**src/rtl/accel_mem_loader.sv**
```systemverilog
// Streams one current block and one search window into two write ports.
// Framing is enforced by s_last_i; a bad frame aborts with a sticky error.
module accel_mem_loader #(
    parameter int CURR_DEPTH   = 256,
    parameter int SEARCH_DEPTH = 1024
) (
    input  logic       clk_i,
    input  logic       rst_ni,
    input  logic       start_i,
    input  logic       s_valid_i,
    output logic       s_ready_o,
    input  logic [7:0] s_data_i,
    input  logic       s_last_i,
    output logic       curr_mem_we_o,
    output logic [7:0] curr_mem_waddr_o,
    output logic [7:0] curr_mem_wdata_o,
    output logic       search_mem_we_o,
    output logic [9:0] search_mem_waddr_o,
    output logic [7:0] search_mem_wdata_o,
    output logic       busy_o,
    output logic       done_o,
    output logic       error_o
);

    typedef enum logic [1:0] {
        IDLE,
        LOAD_CURR,
        LOAD_SEARCH,
        DONE
    } state_e;

    localparam logic [9:0] CURR_LAST   = 10'(CURR_DEPTH - 1);
    localparam logic [9:0] SEARCH_LAST = 10'(SEARCH_DEPTH - 1);

    state_e     state_q, state_d;
    logic [9:0] cnt_q, cnt_d;
    logic       err_q, err_d;
    logic       cwe_q, cwe_d;
    logic [7:0] cwa_q, cwa_d;
    logic [7:0] cwd_q, cwd_d;
    logic       swe_q, swe_d;
    logic [9:0] swa_q, swa_d;
    logic [7:0] swd_q, swd_d;

    always_comb begin
        state_d = state_q;
        cnt_d   = cnt_q;
        err_d   = err_q;
        cwe_d   = 1'b0;
        cwa_d   = cwa_q;
        cwd_d   = cwd_q;
        swe_d   = 1'b0;
        swa_d   = swa_q;
        swd_d   = swd_q;
        unique case (state_q)
            IDLE: begin
                if (start_i) begin
                    state_d = LOAD_CURR;
                    cnt_d   = '0;
                    err_d   = 1'b0;
                end
            end
            LOAD_CURR: begin
                if (s_valid_i) begin
                    cwe_d = 1'b1;
                    cwa_d = cnt_q[7:0];
                    cwd_d = s_data_i;
                    if (s_last_i) begin
                        err_d   = 1'b1;
                        state_d = IDLE;
                        cnt_d   = '0;
                    end else if (cnt_q == CURR_LAST) begin
                        state_d = LOAD_SEARCH;
                        cnt_d   = '0;
                    end else begin
                        cnt_d = cnt_q + 10'd1;
                    end
                end
            end
            LOAD_SEARCH: begin
                if (s_valid_i) begin
                    swe_d = 1'b1;
                    swa_d = cnt_q;
                    swd_d = s_data_i;
                    if (cnt_q == SEARCH_LAST) begin
                        cnt_d = '0;
                        if (s_last_i) begin
                            state_d = DONE;
                        end else begin
                            err_d   = 1'b1;
                            state_d = IDLE;
                        end
                    end else if (s_last_i) begin
                        err_d   = 1'b1;
                        state_d = IDLE;
                        cnt_d   = '0;
                    end else begin
                        cnt_d = cnt_q + 10'd1;
                    end
                end
            end
            DONE: begin
                state_d = IDLE;
            end
            default: begin
                state_d = IDLE;
            end
        endcase
    end

    // Reset also clears the strobe of a beat accepted just before it.
    always_ff @(posedge clk_i or negedge rst_ni) begin
        if (!rst_ni) begin
            state_q <= IDLE;
            cnt_q   <= '0;
            err_q   <= 1'b0;
            cwe_q   <= 1'b0;
            cwa_q   <= '0;
            cwd_q   <= '0;
            swe_q   <= 1'b0;
            swa_q   <= '0;
            swd_q   <= '0;
        end else begin
            state_q <= state_d;
            cnt_q   <= cnt_d;
            err_q   <= err_d;
            cwe_q   <= cwe_d;
            cwa_q   <= cwa_d;
            cwd_q   <= cwd_d;
            swe_q   <= swe_d;
            swa_q   <= swa_d;
            swd_q   <= swd_d;
        end
    end

    assign s_ready_o          = (state_q == LOAD_CURR) || (state_q == LOAD_SEARCH);
    assign busy_o             = s_ready_o;
    assign done_o             = (state_q == DONE);
    assign error_o            = err_q;
    assign curr_mem_we_o      = cwe_q;
    assign curr_mem_waddr_o   = cwa_q;
    assign curr_mem_wdata_o   = cwd_q;
    assign search_mem_we_o    = swe_q;
    assign search_mem_waddr_o = swa_q;
    assign search_mem_wdata_o = swd_q;

endmodule

```
**config.mk**
```make
export PLATFORM = ihp-sg13g2
export DESIGN_NAME = accel_mem_loader
export DESIGN_NICKNAME = d
export VERILOG_FILES = /design/src/rtl/accel_mem_loader.sv
export SDC_FILE = /design/constraint.sdc
export NUM_CORES = 1
export LEC_CHECK = 0
export BUFFER_PORTS_ARGS = -buffer_cell sg13g2_buf_1
export CAP_MARGIN = 5
export CORE_ASPECT_RATIO = 0.8
export CORE_MARGIN = 24
export CORE_UTILIZATION = 51
export CTS_CLUSTER_DIAMETER = 30
export DETAILED_ROUTE_END_ITERATION = 10
export GPL_TIMING_DRIVEN = 0
export PLACE_DENSITY_LB_ADDON = 0.1
export SYNTH_ARGS = -nofsm -noshare
export SYNTH_HDL_FRONTEND = slang
export SYNTH_SLANG_ARGS = --single-unit
```
**constraint.sdc**
```tcl
create_clock -name clk_i -period 1.48 [get_ports clk_i]
set_clock_uncertainty 0.2 [all_clocks]
set_input_delay 0.074 -clock clk_i [delete_from_list [all_inputs] [get_ports clk_i]]
set_output_delay 0.074 -clock clk_i [all_outputs]
set_load 0.01 [all_outputs]
```
-- Word-level counts from Yosys, hierarchy flattened
Index checks and enable logic that the tools add are counted.
- input bits: 13
- logic and storage cells: 56
- bits in registers: 49
- add/sub/neg operators: 1
- reductions and logical operators: 8
- muxes and demuxes: 27
- equal/unequal tests: 11
- operators with widths (operator ; count):
    two-way mux 10 bit ; 7
    one-hot mux 10 bit (3 select lines) ; 1
    two-way mux 2 bit ; 8
    adder 10 x 1 -> 10 bit (second input constant) ; 1
    equality test 10 bit (second input constant) ; 1
    equality test 10 x 8 -> 1 bit (second input constant) ; 1
    AND reduction 5 bit ; 2
    two-way mux 1 bit ; 9
    inequality test 3 bit (second input constant) ; 3
    one-hot mux 2 bit (4 select lines) ; 1
    inequality test 2 bit (second input constant) ; 3
    equality test 2 bit (second input constant) ; 2
    AND reduction 2 bit ; 2
    AND reduction 4 bit ; 1
    one-hot mux 1 bit (3 select lines) ; 1
    nonzero test 3 bit ; 1
    equality test 2 x 1 -> 1 bit (second input constant) ; 1
    logical NOT 2 bit ; 1
    logical OR 1 bit ; 1

-- Longest topological paths before layout
Gate-level depths: netlist of run 1.
- word-level depth: 5
- depth in mapped cells: 7
- gate-level depth less buffers: 4

-- Worst setup path before layout of run 1
No wires, ideal clock.
- kind: register to register
- start: register cnt_q[0]
- end: register cnt_q[9]
- arrival: 0.897 ns
- buffers on the path: 2
- slack: 0.256 ns
- setup time: 0.127 ns
- stages on the path, launching flop included: 7
- cells stage by stage: dfrbpq_1 buf_8 nand3_1 or3_1 buf_4 or4_1 a22oi_1
- word-level cells in the longest chain between the ends: 5
- elaborated cells between the ends (all ways): 10
- those cells by class: 1 x add/sub; 2 x eq/ne; 7 x mux
- RTL lines (what ; RTL line ; source):
    start: declaration ; 36 ; logic [9:0] cnt_q, cnt_d;
    start signal: assignment ; 125 ; cnt_q <= cnt_d;
    adder 10 x 1 -> 10 bit or equality test 10 x 8 -> 1 bit (tied branches) ; 76, 98, 72 ;
    two-way mux 10 bit (on tied branches) ; 93, 72 ;
    two-way mux 10 bit (on tied branches) ; 85, 68 ;
    two-way mux 10 bit (on tied branches) ; 81, 64 ;
    one-hot mux 10 bit (3 select lines) (*) ; 55 ; unique case (state_q)
Every way passes the cells marked *; elsewhere a longest branch is shown, timed or not. The select of a mux whose other input is x is not followed.
A chain may end at the register's enable or synchronous reset.

-- Worst setup path after layout of run 1
- start: input port s_last_i
- end: register cnt_q[7]
- word-level cells in the longest chain between the ends: 4
- elaborated cells between the ends (all ways): 6
- those cells by class: 6 x mux
- RTL lines (what ; RTL line ; source):
    start: declaration ; 13 ; input logic s_last_i,
    two-way mux 10 bit ; 93 ; end else if (s_last_i) begin
    two-way mux 10 bit ; 85 ; if (cnt_q == SEARCH_LAST) begin
    two-way mux 10 bit ; 81 ; if (s_valid_i) begin
    one-hot mux 10 bit (3 select lines) (*) ; 55 ;
Marks and branches as above.

==> results of run 1 <==
[Yosys cell counts (2+ instances only)]
cell / instances
or4_1: 2
a21o_1: 2
nand4_1: 3
mux2_1: 29
buf_8: 2
a21oi_1: 9
and2_1: 2
nand2_1: 12
mux2_2: 3
buf_4: 3
nor3_1: 3
nor2b_1: 4
dfrbpq_1: 49
buf_1: 2
nand2b_1: 4
nor4_1: 3
buf_2: 5
nor2_1: 5
inv_1: 10
o21ai_1: 17
or3_1: 2
a221oi_1: 2
a22oi_1: 3
nand3_1: 5
[worst max-delay path, cell delays in order]
cell and delay [ps]:
dlygate4sd3_1 360, buf_1 80, buf_2 90, buf_1 140
nand2b_1 180, nor2_2 180, nand4_1 140, o21ai_1 60
[per-stage QoR]
stage	setup TNS, ps	area, µm²	power (mW)
after floorplan	0	3980	2.46
after global placement	-9600	4350	2.66
after detailed placement	-3880	4480	2.69
after CTS	0	4890	3.23
after global routing	-5.75	4970	3.37
final	0	4970	3.23
[layer usage]
layer   wire [µm]  vias up
Metal1          -      898
Metal2       4060      748
Metal4         52        0
Metal3       3530       12
Metal5          0        -
[where the power goes]
group	internal (mW)	switching [mW]	total, mW
clock	0.238	0.276	0.514
sequential	2.07	0.0756	2.15
combinational	0.297	0.272	0.568
[final timing paths]
check / start / end / cells past startpoint
worst min register to register: curr_mem_waddr_o[7] / curr_mem_waddr_o[7] / 2
worst max register to register: cnt_q[0] / state_q[1] / 7
worst min-delay path: start_i / state_q[0] / 5
max in group asynchronous: rst_ni / curr_mem_wdata_o[0] / 5
worst max-delay path: s_last_i / cnt_q[7] / 8
min in group asynchronous: rst_ni / search_mem_wdata_o[7] / 3
[repair_timing]
item	in CTS	in global routing
setup buffers	2	7
pin swaps	1	4
gates resized for setup	10	10
hold buffers	11	0
endpoints found under the setup margin	33	28
endpoints found under the hold margin	21	0
[sequential cells by signal, summed over array words and instances, names as in the netlist]
| signal | cells |
|---|---|
| curr_mem_we_o | 1 |
| search_mem_waddr_o | 10 |
| cnt_q | 10 |
| state_q | 2 |
| curr_mem_wdata_o | 8 |
| search_mem_wdata_o | 8 |
| error_o | 1 |
| search_mem_we_o | 1 |
| curr_mem_waddr_o | 8 |
[cell families (layout without fill, tap and decap cells)]
group,count (synthesis),after routing,synth area share
flops,49,49,0.604
simple gates,48,48,0.113
compound gates,33,33,0.0812
mux,32,32,0.147
buf+inv,22,127,0.0516
xor+xnor,1,1,0.00365
[layout make-up]
class / count / area, µm²
Fill cell: 353 / 2470
Buffer: 12 / 151
Sequential cell: 49 / 2400
Timing Repair Buffer: 89 / 802
Clock buffer: 9 / 131
Multi-Input combinational cell: 114 / 1400
Inverter: 10 / 54.4
Clock inverter: 7 / 38.1
==> summary.txt, run 1 <==
Clocking
  • Clk slew on worst S/H paths: about 50 ps
  • Clk sinks: between 40 and 50
  • Clock Latency Late Sink: roughly 230 ps
  • CTS buffer count: 9
  • Htree depth: 3
  • Clock tree from TritonCTS: built
  • Root Driver: buf_4
  • Clock tree buffer depth: 2

Yosys
  • Synth area leaders: dfrbpq_1 60%, mux2_1 13%, o21ai_1 3.9%
  • Post-synth top flop: dfrbpq_1
  • Syn nets: roughly 200
  • Sequential share of the synthesized area: 0.604
  • Mapped Area: a little under 4000 µm²
  • Area share of the largest cell type after synthesis: 0.604
  • Synth Register Bits: slightly below 50
  • Avg Inst Size Synth: 21.5 µm²
  • Synth warn: 1
  • Post-synth top area cell: dfrbpq_1
  • Netlist cell types: 28
  • Mapped Cells: ~190

Floorplanning
  • # IOs: 53
  • Die H: approximately 130 µm
  • Tap cell count: 0
  • Die ar.: ~19000 µm²
  • Core Box Area: 7440 µm²
  • Die Wd: 147 µm
  • Core Rows: 20
  • Starting Density: 0.535

Worst setup path
  • Setup crit start kind: input port
  • R2R Setup Slk: a little under 70 ps
  • Crit end category: flop
  • Type of the worst setup path: in2reg
  • Critical Path RT: ~1400 ps
  • Crit Path Max Fanout: 8
  • CP Data Arrival Time: approximately 1300 ps

GRT
  • GRT Total Usage: 0.0573
  • Metal2 Use GR: 0.132
  • First-pass GRT wire length: ~12000 µm
  • Largest net degree at the start of global routing: 9
  • Grt ovf: 0
  • Global routing usage on Metal4: 0
  • GR peak layer: Metal2
  • Initial antenna violation count: 0
  • GRT Metal3 Usage: 0.101
  • Vias in the first global route: 1800

Drt
  • Wire per inst: approximately 26 µm
  • Pre-antenna DRT Iters: 4
  • Final antenna-violating net count: 0
  • Routed vias: around 1700
  • DRC violations left: 0
  • WL final: between 7000 and 8000 µm
  • Vias per cell: between 5 and 6
  • Initial DRC count: between 100 and 150

Placed design
  • Detailed Place HPWL: between 5000 and 6000 µm
  • Place WS: -353 ps
  • Number of buffer cells added on primary ports: 52
  • Placed cell count: roughly 250
  • Gp weighted congestion: between 0.5 and 0.6

Final layout
  • Core Util, Final: 0.669
  • Layout Nets: approximately 300
  • # diodes: 0
  • Area delta synth->final: 25.0%
  • Commonest non-fill, non-tap cells in the layout: 71 x buf_1, 49 x dfrbpq_1, 29 x mux2_1
  • Share of cells above drive strength 1: 0.131
  • Commonest non-fill, non-tap cell in the layout: buf_1
  • Number of cells in the finished layout apart from fillers: between 200 and 300

Timing
  • Rel. slew slack: 0.905
  • Max-slew violation count: 0
  • Endpoints failing setup: 0
  • Max-fanout violation count: 0
  • Final Hold Slack: just under 40 ps
  • Tcrit/Tclk final: 0.954
  • Final Hold Fails: 0
  • Tmin final: 1410 ps
  • Post-route setup slack: between 60 and 70 ps
  • Fmax: approximately 0.7 GHz
  • Least-Margin Pin Slew: 238 ps

Power
  • P_leak: about 190 nW
  • Power density cells: between 600 and 700 nW/µm²
  • Peak supply drop: approximately 4 mV

Run
  • Max_cap viols: 0

Worst hold path
  • Min-Delay Path Class: in2reg

Run status
  • Outcome: complete, no violations
Note: power is estimated with default switching activity, not from simulation.
==> inputs of run 2 (changes only) <==
--- a/config.mk
+++ b/config.mk
@@ -10,8 +10,10 @@
 export CORE_ASPECT_RATIO = 0.8
 export CORE_MARGIN = 24
 export CORE_UTILIZATION = 51
+export CTS_BUF_LIST = sg13g2_buf_16
 export CTS_CLUSTER_DIAMETER = 30
 export DETAILED_ROUTE_END_ITERATION = 10
+export GPL_ROUTABILITY_DRIVEN = 1
 export GPL_TIMING_DRIVEN = 0
 export PLACE_DENSITY_LB_ADDON = 0.1
 export SYNTH_ARGS = -nofsm -noshare
==> summary.txt, run 2 (same netlist as run 1, synthesis figures left out) <==
Placed design
  • Number of buffer cells added on primary ports: 52
  • Detailed Place HPWL: ~5800 µm
  • Gp weighted congestion: between 0.5 and 0.6

Run status
  • Outcome: complete, no violations

Worst hold path
  • Min-Delay Path Class: in2async

Power
  • Clk pwr share: 0.320
  • Int Pwr: between 3 and 4 mW
  • Sw Ratio: 0.182
  • Net Switching: 726 µW
  • P_leak: between 150 and 200 nW
  • Power density cells: 769 nW/µm²
  • Reg power frac: 0.539
  • Peak supply drop: about 4.7 mV
  • Combinational share of power: 0.141

Clocking
  • Clock Latency Late Sink: between 150 and 200 ps
  • Htree depth: 3
  • Clock tree buffer depth: 2
  • Clock tree from TritonCTS: built
  • Root Driver: buf_16
  • Clk slew on worst S/H paths: approximately 20 ps
  • CTS buffer count: 9
  • Clk sinks: 49

GRT
  • Largest net degree at the start of global routing: 9
  • Vias in the first global route: between 1500 and 2000
  • First-pass GRT wire length: 11700 µm
  • Grt ovf: 0
  • GRT Total Usage: 0.0574
  • Initial antenna violation count: 0

Worst setup path
  • CP Data Arrival Time: 1270 ps
  • Type of the worst setup path: reg2reg
  • Crit Path Max Fanout: 8
  • Worst Setup SP: state_q[0]
  • Worst reg2reg path startpoint: state_q[0]
  • Critical Path RT: approximately 1300 ps
  • Worst R2R Path Depth: 9
  • Setup crit start kind: flop
  • Crit end category: flop

Final layout
  • # diodes: 0
  • Share of cells above drive strength 1: 0.137
  • Layout Nets: about 300
  • Commonest non-fill, non-tap cell in the layout: buf_1
  • Fill cells: 337
  • Commonest non-fill, non-tap cells in the layout: 68 x buf_1, 49 x dfrbpq_1, 29 x mux2_1
  • Core Util, Final: 0.698
  • Area delta synth->final: 30.6%

Floorplanning
  • Die H: between 100 and 150 µm
  • Tap cell count: 0
  • Core Rows: 20
  • # IOs: 53
  • Die Wd: between 100 and 150 µm
  • Starting Density: 0.535
  • Core Box Area: roughly 7400 µm²
  • Die ar.: between 15000 and 20000 µm²

Drt
  • WL final: ~7700 µm
  • Initial DRC count: 177
  • Final antenna-violating net count: 0
  • Wire length on Metal2: ~4200 µm
  • Vias per cell: 5.84
  • Routed vias: roughly 1700
  • Detail Route Metal4 WL: around 68 µm
  • Metal3 WL: 3490 µm
  • DRC violations left: 0
  • Wire per inst: about 27 µm
  • Pre-antenna DRT Iters: 4

Timing
  • Endpoints failing setup: 0
  • Final Hold Fails: 0
  • Tmin final: around 1400 ps
  • Fmax: ~0.70 GHz
  • Rel. slew slack: 0.899
  • Max-fanout violation count: 0
  • RSZ-0062 raised after global routing: no
  • Least-Margin Pin Slew: 253 ps
  • TNS Setup: 0 ps
  • Final Hold Slack: approximately 45 ps
  • Tcrit/Tclk final: 0.963
  • Max-slew violation count: 0

Run
  • Max_cap viols: 0
[run 2: cell types whose count changed in the layout (fill, tap and decap cells not counted)]
cell	delta
buf_4	-8
buf_16	+9
dlygate4sd3_1	-3
buf_1	-3
[run 2: power by group through the flow]
stage	registers [mW]	clock network (mW)	logic, mW
after floorplan	2.20	0	0.264
after global placement	2.17	0	0.492
after detailed placement	2.17	0	0.520
after CTS	2.16	1.30	0.547
after global routing	2.17	1.34	0.621
final	2.15	1.28	0.562
[run 2: per-layer routing]
| layer | track usage | up-vias | share of wire |
|---|---|---|---|
| Metal5 | 0 | - | 0 |
| Metal4 | 0 | 0 | 0.0088 |
| Metal3 | 0.0953 | 20 | 0.45 |
| Metal2 | 0.140 | 753 | 0.54 |
| Metal1 | - | 892 | - |
[run 2: cell type report]
type	count	area [µm²]	area share
inverters	10	54.4	0.0105
clock buffers	9	408	0.0786
flip-flops and latches	49	2400	0.462
repair buffers	84	746	0.144
clock inverters	7	38.1	0.00733
plain buffers	12	151	0.0290
multi-input cells	114	1400	0.269
[run 2: metrics by stage]
stage	instance area, µm²	std cells	worst slack [ps]	power (mW)
final	5190	285	54.1	3.99
after global routing	5190	285	0.183	4.14
after CTS	5110	280	4.41	4.00
after detailed placement	4480	254	-353	2.69
after global placement	4350	237	-208	2.66
after floorplan	3980	185	256	2.46
[run 2: worst paths after layout]
path | slack [ps] | endpoint
max | 50 | curr_mem_waddr_o[0]
min | 40 | search_mem_wdata_o[7]
max reg2reg | 50 | curr_mem_waddr_o[0]
min reg2reg | 80 | curr_mem_waddr_o[7]
max in group asynchronous | 490 | curr_mem_wdata_o[0]
min in group clk_i | 80 | state_q[0]
[run 2: critical path: stages, from the launching register on]
cell      delay, ps
dfrbpq_1        180
buf_8            70
buf_2           120
nor2b_2         140
nand2_1          70
buf_4           100
buf_8            90
buf_2           100
buf_8           100
mux2_2          140
[run 2: repair_timing]
| item | CTS | global route |
|---|---|---|
| hold buffers | 8 | 0 |
| hold endpoints to repair | 16 | 0 |
| setup buffers | 2 | 5 |
| gates resized for setup | 9 | 11 |
| pin swaps | 1 | 4 |
| endpoints found under the setup margin | 32 | 19 |
==> inputs of run 3 (changes only) <==
--- a/config.mk
+++ b/config.mk
@@ -5,6 +5,7 @@
 export SDC_FILE = /design/constraint.sdc
 export NUM_CORES = 1
 export LEC_CHECK = 0
+export ABC_AREA = 1
 export BUFFER_PORTS_ARGS = -buffer_cell sg13g2_buf_1
 export CAP_MARGIN = 5
 export CORE_ASPECT_RATIO = 0.8
==> summary.txt, run 3 <==
Drt
  • DRC violations left: 0
  • Pre-antenna DRT Iters: 4
  • Vias per cell: 5.50
  • Final antenna-violating net count: 0
  • Routed vias: 1826
  • Wire per inst: 25.3 µm
  • Initial DRC count: between 100 and 150
  • WL final: between 8000 and 9000 µm

Timing
  • Tmin final: ~1400 ps
  • Fmax: approximately 0.73 GHz
  • Final Hold Fails: 0
  • Least-Margin Pin Slew: approximately 250 ps
  • Rel. slew slack: 0.900
  • Max-fanout violation count: 0
  • Tcrit/Tclk final: 0.930
  • Max-slew violation count: 0
  • Post-route setup slack: 104 ps
  • TNS Setup: 0 ps
  • Endpoints failing setup: 0

Clocking
  • CTS buffer count: 9
  • Clock Latency Late Sink: ~160 ps
  • Clk slew on worst S/H paths: 20 ps
  • Htree depth: 3
  • Clk sinks: between 40 and 50
  • Root Driver: buf_16
  • Clock tree from TritonCTS: built
  • Clock tree buffer depth: 2

Yosys
  • Synth warn: 1
  • Avg Inst Size Synth: 16.9 µm²
  • Mapped Cells: roughly 230
  • Count leader, synth: nand2_1
  • Area share of the largest cell type after synthesis: 0.610
  • Sequential share of the synthesized area: 0.610
  • Netlist cell types: 21
  • Mapped Area: approximately 3900 µm²
  • Post-synth top flop: dfrbpq_1
  • Synth cell count leaders: 55 x nand2_1, 49 x dfrbpq_1, 38 x o21ai_1, 27 x inv_1, 15 x nor2_1
  • Syn nets: 246
  • Synth area leaders: dfrbpq_1 61%, nand2_1 10%, o21ai_1 8.8%
  • Post-synth top area cell: dfrbpq_1
  • Synth Register Bits: 49

Worst setup path
  • Setup crit start kind: input port
  • Crit Path Max Fanout: 8
  • CP Data Arrival Time: around 1200 ps
  • Critical Path RT: ~1300 ps
  • Type of the worst setup path: in2reg
  • Crit end category: flop

Floorplanning
  • Die Wd: around 150 µm
  • # IOs: 53
  • Die ar.: around 19000 µm²
  • Core Box Area: roughly 7400 µm²
  • Core Rows: 20
  • Tap cell count: 0
  • Starting Density: 0.531
  • Die H: 127 µm

Final layout
  • Area delta synth->final: 30.1%
  • Final instance area: a little over 5000 µm²
  • Commonest non-fill, non-tap cell in the layout: buf_1
  • Layout Nets: 340
  • Commonest non-fill, non-tap cells in the layout: 77 x buf_1, 55 x nand2_1, 47 x dfrbpq_1
  • Share of cells above drive strength 1: 0.117
  • # diodes: 0
  • Fill cells: 371

Placed design
  • Place WS: -149 ps
  • Gp weighted congestion: between 0.5 and 0.6
  • DP Area: approximately 4400 µm²
  • Detailed Place HPWL: between 6000 and 7000 µm
  • Number of buffer cells added on primary ports: between 50 and 60

GRT
  • Metal2 Use GR: 0.166
  • Largest net degree at the start of global routing: 9
  • GRT Total Usage: 0.0645
  • Global routing usage on Metal4: 0.00101
  • Initial antenna violation count: 0
  • GRT Metal3 Usage: 0.0994
  • Grt ovf: 0
  • Vias in the first global route: ~1900
  • GR peak layer: Metal2
  • First-pass GRT wire length: 13100 µm

Power
  • Peak supply drop: approximately 7.2 mV
  • Final total power: 4.88 mW
  • Power density cells: ~950 nW/µm²
  • P_leak: roughly 170 nW

Run status
  • Outcome: complete, no violations

Worst hold path
  • Min-Delay Path Class: in2reg

Run
  • Max_cap viols: 0
## run 3: changes by cell type after synthesis, moves of 4 or more
cell / delta
a21oi_1: -4
buf_2: -5
nor3_2: +6
buf_1: +5
inv_1: +17
nand2_1: +43
nand2_2: +5
nor2_1: +10
inv_4: +4
nor2_2: +4
mux2_1: -29
o21ai_1: +21
## run 3: cell type report
cell class | count | area, µm² | share of cell area
buffer | 8 | 74.4 | 0.0145
clock buffer | 9 | 408 | 0.0798
clock inverter | 7 | 38.1 | 0.00745
inverter | 32 | 198 | 0.0387
multi-input combinational | 144 | 1280 | 0.249
sequential | 49 | 2400 | 0.470
timing repair buffer | 83 | 719 | 0.140
## run 3: layer usage
layer,up-vias,routed length (µm)
Metal1,968,-
Metal5,-,0
Metal3,25,3700
Metal2,833,4530
Metal4,0,157
## run 3: power breakdown
group          switching [mW]  internal, mW
Sequential              0.139          2.34
Clock                   0.412         0.898
Combinational           0.688         0.409
Total                    1.24          3.65
## run 3: path summary, 6_finish.rpt
kind                                  startpoint                     to  slack, ps  cells after the start
min                                     s_last_i             state_q[1]         20                      5
max                                    s_valid_i               cnt_q[6]        100                     10
min reg2reg                search_mem_waddr_o[1]  search_mem_waddr_o[1]         80                      2
max in group asynchronous                 rst_ni    curr_mem_waddr_o[3]        290                      5
max reg2reg                           state_q[1]               cnt_q[3]        110                     12
min in group asynchronous                 rst_ni             state_q[0]        160                      3
## run 3: what timing repair did
action                                  CTS  global route
endpoints found under the setup margin   21            20
pin swaps                                 0             4
endpoints found under the hold margin    19             0
hold buffers                             10             0
setup buffers                             0             5
gates resized for setup                   6             4
## run 3: kinds of logic after synthesis
| group | Yosys count | synth area share |
|---|---|---|
| XOR/XNOR | 2 | 0.00738 |
| flip-flops | 49 | 0.610 |
| AND/OR/NAND/NOR | 98 | 0.211 |
| buffers and inverters | 40 | 0.0692 |
| AO/OA/AOI/OAI | 44 | 0.102 |
## run 3: critical path, cell delays in order
cell           delay, ps
buf_1                 80
dlygate4sd3_1        410
nand2_2               80
inv_1                 60
nor3_2               140
buf_8                130
inv_4                 40
nand2b_2              50
inv_4                 50
nor3_2                90
## run 3: stage by stage
stage          cells  utilization  hold WS, ps
2_1_floorplan    233            -        -29.0
3_3_place_gp     285        0.582         64.0
3_5_place_dp     301        0.598         66.6
4_1_cts          327        0.684         7.72
5_1_grt          332        0.691         46.1
6_report         332        0.691         17.0
